File: src/rtl/switch_sequencer.sv
// Sequences the photonic switch bank through a programmed (pattern, dwell) table,
// pacing each entry with an external down-counter that it loads and watches.
module switch_sequencer #(
   parameter int WIDTH = 16,
   parameter int CH    = 4,
   parameter int DEPTH = 8,
   parameter int AW    = 3
) (
   input  logic             clk,
   input  logic             reset,
   input  logic             cfg_we,
   input  logic [AW-1:0]    cfg_addr,
   input  logic [CH-1:0]    cfg_pattern,
   input  logic [WIDTH-1:0] cfg_dwell,
   input  logic [AW-1:0]    num_steps,
   input  logic             loop,
   input  logic             start,
   input  logic             abort,
   input  logic [WIDTH-1:0] cnt_q,
   output logic             cnt_load,
   output logic             cnt_en,
   output logic [WIDTH-1:0] cnt_limit,
   output logic [CH-1:0]    sw_out,
   output logic [AW-1:0]    step_idx,
   output logic             busy,
   output logic             done
);

   typedef enum logic [1:0] {S_IDLE, S_LOAD, S_RUN, S_DONE} state_t;

   state_t           state_q, state_d;
   logic [CH-1:0]    pat_q [DEPTH];
   logic [CH-1:0]    pat_d [DEPTH];
   logic [WIDTH-1:0] dwell_q [DEPTH];
   logic [WIDTH-1:0] dwell_d [DEPTH];
   logic [CH-1:0]    sw_q, sw_d;
   logic [AW-1:0]    idx_q, idx_d;
   logic [AW-1:0]    nxt_idx;

   always_comb begin
      for (int i = 0; i < DEPTH; i++) begin
         pat_d[i]   = pat_q[i];
         dwell_d[i] = dwell_q[i];
      end
      if (cfg_we) begin
         pat_d[cfg_addr]   = cfg_pattern;
         dwell_d[cfg_addr] = cfg_dwell;
      end
   end

   always_comb begin
      nxt_idx = (idx_q == num_steps) ? '0 : idx_q + AW'(1);
      state_d = state_q;
      sw_d    = sw_q;
      idx_d   = idx_q;
      case (state_q)
         S_IDLE: begin
            sw_d = '0;
            if (start && !abort) begin
               idx_d   = '0;
               sw_d    = pat_q[0];
               state_d = S_LOAD;
            end
         end
         S_LOAD: state_d = S_RUN;
         S_RUN: begin
            // Pattern is latched on the edge into LOAD, so table writes to the
            // running entry only show up on that entry's next pass.
            if (cnt_q == '0) begin
               if (idx_q != num_steps || loop) begin
                  idx_d   = nxt_idx;
                  sw_d    = pat_q[nxt_idx];
                  state_d = S_LOAD;
               end else begin
                  state_d = S_DONE;
               end
            end
         end
         S_DONE: begin
            sw_d    = '0;
            state_d = S_IDLE;
         end
         default: state_d = S_IDLE;
      endcase
      if (abort && state_q != S_IDLE) begin
         state_d = S_IDLE;
         sw_d    = '0;
         idx_d   = '0;
      end
   end

   always_ff @(posedge clk or posedge reset) begin
      if (reset) begin
         state_q <= S_IDLE;
         sw_q    <= '0;
         idx_q   <= '0;
         for (int i = 0; i < DEPTH; i++) begin
            pat_q[i]   <= '0;
            dwell_q[i] <= '0;
         end
      end else begin
         state_q <= state_d;
         sw_q    <= sw_d;
         idx_q   <= idx_d;
         for (int i = 0; i < DEPTH; i++) begin
            pat_q[i]   <= pat_d[i];
            dwell_q[i] <= dwell_d[i];
         end
      end
   end

   assign cnt_load  = (state_q == S_LOAD);
   assign cnt_en    = (state_q == S_LOAD) || (state_q == S_RUN);
   assign busy      = cnt_en;
   assign done      = (state_q == S_DONE);
   assign cnt_limit = dwell_q[idx_q];
   assign sw_out    = sw_q;
   assign step_idx  = idx_q;

endmodule

File: config.mk
export PLATFORM = ihp-sg13g2
export DESIGN_NAME = switch_sequencer
export DESIGN_NICKNAME = d
export VERILOG_FILES = /design/src/rtl/switch_sequencer.sv
export SDC_FILE = /design/constraint.sdc
export NUM_CORES = 1
export LEC_CHECK = 0
export ABC_AREA = 0
export BUFFER_PORTS_ARGS = -buffer_cell sg13g2_buf_4
export CAP_MARGIN = 20
export CORE_ASPECT_RATIO = 0.5
export CORE_UTILIZATION = 35
export CTS_CLUSTER_SIZE = 4
export DETAILED_ROUTE_END_ITERATION = 10
export SLEW_MARGIN = 20
export SYNTH_ARGS = -nofsm -noshare
export SYNTH_HDL_FRONTEND = slang
export SYNTH_SLANG_ARGS = --single-unit
File: constraint.sdc
create_clock -name clk -period 3.8 [get_ports clk]
set_input_delay 0.76 -clock clk [delete_from_list [all_inputs] [get_ports clk]]
set_output_delay 0.76 -clock clk [all_outputs]
set_load 0.02 [all_outputs]
==> key figures, run 1 <==
STA
  • Final setup violation count: 0
  • Max-slew violations: 0
  • Max-fanout violation count: 1
  • Rel. slew slack: 68.07%
  • Max Fclk: 0.3964 GHz
  • Layout Skew: 0.004467 ns
  • Sum Neg Setup Slack: 0 ns
  • Worst-Margin Slew: 0.8006 ns
  • RSZ-0062 raised after global routing: false
  • Fin. Hold Viols: 0
  • Tmin final: 2.523 ns
  • Worst setup margin: 1.277 ns
  • Final period utilization: 66.38%

Cells and area
  • ANT cells: 0
  • Fill cell count: 2175
  • Area Growth Syn to Fin: 22.61%
  • Sequential cell area: 8279 um^2
  • Share of cells above drive strength 1: 18.64%
  • Multi-input logic area: 5605 um^2
  • Nets@finish: 749

Worst setup path
  • R2r worst-path depth: 9
  • Worst Path Buf+Inv: 3
  • Slowest stage delay, CP: 0.41 ns
  • WP data arrival: 1.76 ns
  • Critical path's top delay family: buffers and inverters
  • Worst-path cell chain: buf_1 -> buf_1 -> mux4_1 -> mux2_1 -> buf_4
  • CP required: 3.04 ns
  • Critical path endpoint category: output pin
  • Crit path max fanout: 8
  • Worst R2R End: sw_out[3]
  • Worst path most repeated cell: buf_1
  • Critical path type: flop to output pin
  • Worst r2r src: step_idx[0]
  • FF-to-FF setup slack: 1.89 ns
  • Startpoint types: flop
  • Crit-path slowest cell: buf_1

Clock tree
  • TritonCTS Buffers: 49
  • Worst-path clk slew: 0.02 ns
  • Hold Buf Count CTS: 0
  • Clock Latency Late Sink: 0.29 ns
  • CTS HTree Levels: 5
  • Clk buf depth: 3
  • CTS Sinks: 169
  • Root buf cell: buf_16
  • Setup Fix Bufs, Post-CTS: 0
  • CTS tree: done
  • Post-cts gate resize count: 0

Floorplan
  • Die area: 57880 um^2
  • Initial Util: 36.14%
  • Top Ports: 75
  • Die Y: 179.1 um
  • Core area: 40210 um^2
  • N_taps: 0
  • Die Width: 323.2 um
  • FP Rows: 37

GRT
  • First-pass GRT wire length: 39.82 mm
  • Metal2 Usage GRT: 14.93%
  • Remaining global-route overflow: 0
  • Largest net degree at the start of global routing: 17
  • Metal4 GRT Util: 0.06794%
  • Initial antenna violation count: 0
  • Metal3 Use GR: 9.591%
  • GRT Overall Usage: 6.004%
  • Gr busiest metal: Metal2
  • Vias in the first global route: 5391

Detailed routing
  • Vias/cell: 6.768
  • DRC: 0
  • Vias: 4792
  • Pre-antenna DRT Iters: 4
  • Wire per inst: 36.14 um
  • 1st-iter DRT viols: 199
  • Routed WL: 25.59 mm
  • Post-DRT Antenna Nets: 0

Synthesis
  • Top FF cell, synth: dfrbpq_1
  • Mapped Avg Cell Area: 25.63 um^2
  • Register bit total from synthesis: 169
  • Gate Count Post-Synth: 567
  • Synthesis Warnings: 1
  • Post-Synthesis Net Count: 615
  • Post-synth cell types: 32
  • Mapped Area: 14530 um^2
  • Register area share after synthesis: 56.97%

Place
  • Placer Congestion: 0.4355
  • Post-DP HPWL: 18.40 mm
  • I/O Buffers: 74
  • Pre-CTS setup slack: 1.364 ns

Power
  • P_leak: 1.574 uW
  • Peak VDD IR: 0.003040 V
  • Power Density: 347.1 nW/um^2

Status
  • Failing checks: fanout limit
  • Status: finished with violations

Min path
  • Min-delay worst type: flop to flop
  • Min-delay src: pat_q[11]
  • Hold path depth: 2
  • Worst hold endpoint: pat_q[11]

Job
  • Max Cap Viol: 0
## cell usage after synthesis, types with 3 or more instances
| library cell | instances | share of area (%) |
|---|---|---|
| a221oi_1 | 5 | 0.50 |
| dfrbpq_1 | 169 | 57 |
| and2_1 | 5 | 0.31 |
| a22oi_1 | 4 | 0.30 |
| nor2b_1 | 6 | 0.37 |
| or2_1 | 4 | 0.25 |
| nor2_1 | 9 | 0.45 |
| a21oi_1 | 10 | 0.62 |
| nand3_1 | 8 | 0.50 |
| nand2b_1 | 5 | 0.31 |
| nor3_1 | 6 | 0.37 |
| mux2_1 | 183 | 23 |
| buf_2 | 5 | 0.31 |
| nor4_1 | 6 | 0.45 |
| o21ai_1 | 11 | 0.69 |
| nand2_1 | 14 | 0.70 |
| inv_1 | 15 | 0.56 |
| xor2_1 | 3 | 0.30 |
| mux4_1 | 32 | 8.4 |
| buf_1 | 48 | 2.4 |
## cells in the final DEF (no fill, tap or decap), types with 2 or more instances in the layout
| cell type | n |
|---|---|
| mux2_1 | 183 |
| dfrbpq_1 | 169 |
| buf_4 | 74 |
| buf_1 | 65 |
| buf_16 | 49 |
| mux4_1 | 32 |
| inv_1 | 23 |
| nand2_1 | 14 |
| o21ai_1 | 11 |
| a21oi_1 | 10 |
| nor2_1 | 9 |
| nand3_1 | 8 |
| nor2b_1 | 6 |
| nor4_1 | 6 |
| nor3_1 | 6 |
| and2_1 | 5 |
| nand2b_1 | 5 |
| a221oi_1 | 5 |
| or2_1 | 4 |
| a22oi_1 | 4 |
| xor2_1 | 3 |
| buf_2 | 3 |
| nand4_1 | 2 |
| xnor2_1 | 2 |
| a21o_1 | 2 |
| nor4_2 | 2 |
| inv_2 | 2 |
## worst register-to-register path, delay by kind of cell (launching register included)
| family | cells | stage delay (ns) |
|---|---|---|
| flip-flops | 1 | 0.24 |
| AND/OR/NAND/NOR | 2 | 0.42 |
| buffers and inverters | 3 | 0.57 |
| AO/OA/AOI/OAI | 2 | 0.26 |
| multiplexers | 2 | 0.31 |
## state kept, by name, indices dropped and copies added, names as in the netlist
name      flops
state_q       2
sw_out        4
step_idx      3
pat_q        32
dwell_q     128
## final cells by class
cell class / count / share of cell area (%)
Timing Repair Buffer: 142 / 8.828
Clock inverter: 9 / 0.2749
Sequential cell: 169 / 46.46
Clock buffer: 49 / 12.47
Inverter: 16 / 0.5091
Multi-Input combinational cell: 323 / 31.45
## cells by family after synthesis
| group | share of synthesized area, % |
|---|---|
| compound gates | 2.384 |
| xor+xnor | 0.4994 |
| buf+inv | 4.469 |
| flops | 56.97 |
| mux | 31.24 |
| simple gates | 4.444 |
## per-stage QoR
| step | hold WS, ns | instance area [um^2] | utilization [%] | total power (uW) | cells |
|---|---|---|---|---|---|
| 4_1_cts | 0.3045 | 17820 | 44.31 | 6210 | 708 |
| 3_3_place_gp | 0.2912 | 15550 | 38.66 | 3628 | 650 |
| 5_1_grt | 0.3213 | 17820 | 44.31 | 6360 | 708 |
| 6_report | 0.3031 | 17820 | 44.31 | 6184 | 708 |
| 3_5_place_dp | 0.2957 | 15550 | 38.66 | 3646 | 650 |
| 2_1_floorplan | 0.2798 | 14540 | - | 3441 | 567 |
## report_power, final
| part | switching [uW] | internal, uW |
|---|---|---|
| clock | 684 | 1870 |
| combinational | 223 | 397 |
| sequential | 132 | 2870 |
| total | 1040 | 5140 |
## per-layer routing
layer	wire (um)	share of wire [%]
Metal5	0	0
Metal4	380	1.5
Metal3	11140	44
Metal2	14070	55
## how the worst max path moves through the flow
stage	from	endpoint	cells past startpoint	slack (ns)
floorplan	reset	dwell_q[0]	1	1.37
global placement	num_steps[1]	sw_out[3]	10	1.40
detailed placement	num_steps[1]	sw_out[3]	10	1.36
CTS	step_idx[0]	cnt_limit[4]	5	1.20
global route	step_idx[0]	cnt_limit[4]	5	1.09
finish	step_idx[0]	cnt_limit[7]	5	1.28
No activity file was read; power rests on OpenSTA's default activity.
==> run 2, diff against run 1 <==
==> constraint.sdc (replaced) <==
create_clock -name clk -period 2.5 [get_ports clk]
set_input_delay 0.5 -clock clk [delete_from_list [all_inputs] [get_ports clk]]
set_output_delay 0.5 -clock clk [all_outputs]
set_load 0.02 [all_outputs]
==> run 2 against run 1 <==
Effect of this change:
- the flow still finishes with violations (fanout limit)
- routed wire length decreased by 0.84%
- worst setup slack got worse by 0.91 ns
- highest routed layer unchanged
- critical path depth unchanged
- worst hold slack improved by 0.0040 ns
- design area increased by 0.35%
==> key figures, run 2 (synthesis results as in run 1) <==
STA
  • Final period utilization: 85.48%
  • Rel. slew slack: 77.19%
  • RSZ-0062 raised after global routing: false
  • Sum Neg Setup Slack: 0 ns
  • Max-slew violations: 0
  • Layout Skew: 0.002126 ns
  • Fin. Hold Viols: 0
  • Worst-Margin Slew: 0.5720 ns
  • Worst hold margin: 0.3070 ns
  • Max Fclk: 0.4680 GHz
  • Tmin final: 2.137 ns
  • Max-fanout violation count: 1
  • Final setup violation count: 0

Min path
  • Min-delay worst type: flop to flop

Power
  • Sw frac: 16.82%
  • Clock power share: 41.4%
  • Peak VDD IR: 0.005684 V
  • Gate power share: 10.1%
  • Cell Int Power: 7822 uW
  • Seq pwr share: 48.5%
  • P_sw: 1582 uW
  • Power Density: 526.0 nW/um^2
  • P_leak: 1.569 uW

Worst setup path
  • Critical path endpoint category: output pin
  • Startpoint types: flop
  • CP required: 2.00 ns
  • Crit path max fanout: 8
  • WP data arrival: 1.64 ns
  • Critical path type: flop to output pin

Floorplan
  • FP Rows: 37
  • Die Width: 323.2 um
  • Core area: 40210 um^2
  • Initial Util: 36.14%
  • Top Ports: 75
  • N_taps: 0
  • Die Y: 179.1 um
  • Die area: 57880 um^2

Place
  • I/O Buffers: 74
  • Post-DP HPWL: 18.32 mm
  • Placer Congestion: 0.4357

Clock tree
  • CTS HTree Levels: 5
  • CTS Sinks: 169
  • CTS tree: done
  • TritonCTS Buffers: 49
  • Post-cts gate resize count: 0
  • Root buf cell: buf_16
  • Hold Buf Count CTS: 0
  • Worst-path clk slew: 0.02 ns
  • Clock Latency Late Sink: 0.29 ns
  • Clk buf depth: 3
  • Setup Fix Bufs, Post-CTS: 0

Status
  • Status: finished with violations
  • Failing checks: fanout limit

Detailed routing
  • Routed WL: 25.37 mm
  • DRC: 0
  • Vias/cell: 6.724
  • Vias: 4794
  • 1st-iter DRT viols: 241
  • Wire per inst: 35.58 um
  • Pre-antenna DRT Iters: 4
  • Post-DRT Antenna Nets: 0

Job
  • Max Cap Viol: 0

Cells and area
  • Area Growth Syn to Fin: 23.03%
  • Share of cells above drive strength 1: 19.64%
  • Commonest cells after routing, fill and taps aside: mux2_1, dfrbpq_1, buf_4
  • Commonest non-fill, non-tap cell in the layout: mux2_1
  • ANT cells: 0
  • Max reg flops: 128
  • Nets@finish: 754
  • Most flop-heavy register: dwell_q

GRT
  • GRT Overall Usage: 5.933%
  • Vias in the first global route: 5313
  • Largest net degree at the start of global routing: 17
  • Remaining global-route overflow: 0
  • Initial antenna violation count: 0
  • First-pass GRT wire length: 39.36 mm
==> run 2: power by group through the flow <==
stage | clock network [uW] | registers (uW) | logic (uW)
global placement | 0 | 4570 | 938
floorplan | 0 | 4530 | 702
global route | 4060 | 4610 | 1030
finish | 3900 | 4560 | 946
CTS | 3920 | 4570 | 960
detailed placement | 0 | 4590 | 955
==> run 2: worst paths after layout <==
kind | startpoint | to | slack [ns] | cells after the start
setup / recovery | step_idx[0] | cnt_limit[7] | 0.36 | 5
hold / removal | pat_q[17] | pat_q[17] | 0.31 | 2
setup reg to reg | step_idx[1] | sw_out[3] | 0.68 | 9
hold reg to reg | pat_q[17] | pat_q[17] | 0.31 | 2
max in group asynchronous | reset | step_idx[0] | 1.33 | 5
min in group asynchronous | reset | dwell_q[53] | 0.46 | 2
==> run 2: metrics by stage <==
stage	setup slack, ns	util [%]	cell area [um^2]	total power (uW)	std cells
floorplan	0.3293	-	14540	5230	567
global placement	0.5323	38.82	15610	5510	655
detailed placement	0.4033	38.82	15610	5541	655
CTS	0.3211	44.47	17880	9448	713
global route	0.2322	44.47	17880	9692	713
finish	0.3631	44.47	17880	9405	713
==> run 2: cell type report <==
cell class | instances | area, um^2
inverter | 16 | 90.72
timing repair buffer | 147 | 1635
clock inverter | 9 | 48.99
fill | 2177 | 22330
sequential | 169 | 8279
clock buffer | 49 | 2223
multi-input combinational | 323 | 5605
==> run 2: worst max-delay path: stages, from the launching register on <==
cell	delay [ns]
dfrbpq_1	0.25
buf_1	0.28
buf_2	0.29
mux4_1	0.28
mux2_1	0.14
buf_4	0.10
==> run 2: per-layer routing <==
| layer | wire length (um) | global-route usage, % | up-vias |
|---|---|---|---|
| Metal5 | 0 | 0 | - |
| Metal2 | 14240 | 15.11 | 2235 |
| Metal4 | 312 | 0.04529 | 0 |
| Metal1 | - | - | 2507 |
| Metal3 | 10820 | 9.215 | 52 |
==> run 3, diff against run 2 <==
--- a/config.mk
+++ b/config.mk
@@ -6,12 +6,12 @@
 export NUM_CORES = 1
 export LEC_CHECK = 0
 export ABC_AREA = 0
-export BUFFER_PORTS_ARGS = -buffer_cell sg13g2_buf_4
 export CAP_MARGIN = 20
 export CORE_ASPECT_RATIO = 0.5
 export CORE_UTILIZATION = 35
 export CTS_CLUSTER_SIZE = 4
 export DETAILED_ROUTE_END_ITERATION = 10
+export DONT_BUFFER_PORTS = 1
 export SLEW_MARGIN = 20
 export SYNTH_ARGS = -nofsm -noshare
 export SYNTH_HDL_FRONTEND = slang
==> constraint.sdc (replaced) <==
create_clock -name clk -period 2.5 [get_ports clk]
set_input_delay 0.25 -clock clk [delete_from_list [all_inputs] [get_ports clk]]
set_output_delay 0.25 -clock clk [all_outputs]
set_load 0.02 [all_outputs]
==> run 3 against run 2 <==
Effect of this change:
- the run still ends with fanout limit unresolved
- highest routed layer unchanged
- clock skew about the same
- critical path depth unchanged
- design area decreased by 6.5%
- first-iteration DRC count decreased by 15%
==> key figures, run 3 (synthesis results as in run 1) <==
Power
  • Final Power: 9249 uW
  • Peak VDD IR: 0.004941 V
  • P_leak: 1.617 uW
  • Power Density: 553.3 nW/um^2

Cells and area
  • ANT cells: 0
  • Commonest cells after routing, fill and taps aside: mux2_1, dfrbpq_1, buf_1
  • Commonest non-fill, non-tap cell in the layout: mux2_1
  • Area Growth Syn to Fin: 15.01%
  • Cell area after layout: 16710 um^2
  • Most flop-heavy register: dwell_q
  • Max reg flops: 128
  • Nets@finish: 670
  • Share of cells above drive strength 1: 9.698%

Worst setup path
  • Critical path endpoint category: output pin
  • Worst r2r src: step_idx[1]
  • WP data arrival: 2.06 ns
  • CP Launch Point: step_idx[0]
  • Startpoint types: flop
  • Critical path type: flop to output pin
  • CP required: 2.25 ns
  • Crit path max fanout: 8

Detailed routing
  • Post-DRT Antenna Nets: 0
  • Routed WL: 25.05 mm
  • Pre-antenna DRT Iters: 4
  • DRC: 0
  • 1st-iter DRT viols: 206
  • Wire per inst: 39.82 um
  • Vias/cell: 7.297
  • Vias: 4590

Clock tree
  • CTS tree: done
  • Worst-path clk slew: 0.02 ns
  • Root buf cell: buf_16
  • Setup Fix Bufs, Post-CTS: 0
  • TritonCTS Buffers: 49
  • CTS Sinks: 169
  • Post-cts gate resize count: 0
  • Clk buf depth: 3
  • Hold Buf Count CTS: 0
  • CTS HTree Levels: 5
  • Clock Latency Late Sink: 0.29 ns

STA
  • Final setup violation count: 0
  • Max Fclk: 0.4327 GHz
  • Sum Neg Setup Slack: 0 ns
  • Fin. Hold Viols: 0
  • Worst setup margin: 0.1891 ns
  • Max-slew violations: 0
  • Worst-Margin Slew: 0.7017 ns
  • Tmin final: 2.311 ns
  • Rel. slew slack: 72.02%
  • Max-fanout violation count: 1
  • RSZ-0062 raised after global routing: false
  • Layout Skew: 0.002107 ns
  • Final period utilization: 92.44%

GRT
  • Largest net degree at the start of global routing: 17
  • Initial antenna violation count: 0
  • Vias in the first global route: 5100
  • Remaining global-route overflow: 0
  • GRT Overall Usage: 5.774%
  • First-pass GRT wire length: 38.01 mm

Status
  • Failing checks: fanout limit
  • Status: finished with violations

Place
  • Post-DP HPWL: 17.73 mm
  • Pre-CTS setup slack: 0.4919 ns
  • Placed inst area: 14440 um^2
  • I/O Buffers: 0
  • Placer Congestion: 0.4396

Job
  • Max Cap Viol: 0

Floorplan
  • Top Ports: 75
  • FP Rows: 37
  • Die Y: 179.1 um
  • N_taps: 0
  • Die Width: 323.2 um
  • Initial Util: 36.14%
  • Core area: 40210 um^2
  • Die area: 57880 um^2

Min path
  • Min-delay worst type: input pin to flop
  • Min-delay src: cfg_pattern[1]
[run 3: worst max-delay path, stage by stage, from the launching register on]
cell and delay (ns):
dfrbpq_1 0.23, buf_1 0.29, buf_1 0.33, buf_1 0.41, mux4_1 0.33, mux2_1 0.19
[run 3: report_power, final]
group | internal [uW] | switching (uW) | total [uW]
logic | 489 | 286 | 775
registers | 4370 | 211 | 4580
clock network | 2850 | 1040 | 3890
total | 7710 | 1540 | 9250
[run 3: final timing paths]
kind	to	slack (ns)	cells after the start
max	cnt_limit[13]	0.19	5
min	pat_q[5]	0.06	2
max reg2reg	sw_out[3]	0.61	9
min reg2reg	pat_q[5]	0.30	2
max in group asynchronous	dwell_q[75]	1.53	4
min in group asynchronous	dwell_q[6]	0.16	1
[run 3: layout make-up]
type / count / area [um^2]
Fill cell: 2253 / 23500
Sequential cell: 169 / 8279
Multi-Input combinational cell: 323 / 5605
Clock buffer: 49 / 2223
Timing Repair Buffer: 63 / 468.1
Inverter: 16 / 90.72
Clock inverter: 9 / 48.99
[run 3: through the flow]
stage / cells / util, % / hold WS (ns)
CTS: 629 / 41.56 / 0.03995
finish: 629 / 41.56 / 0.05991
global placement: 571 / 35.92 / 0.2925
floorplan: 567 / - / 0.2798
detailed placement: 571 / 35.92 / 0.2980
global route: 629 / 41.56 / 0.04111
[run 3: per-layer routing]
layer | vias to the layer above | GRT usage [%] | wire, um
Metal1 | 2337 | - | -
Metal2 | 2215 | 14.48 | 13900
Metal3 | 38 | 9.039 | 10720
Metal4 | 0 | 0.1812 | 430
Metal5 | - | 0 | 0
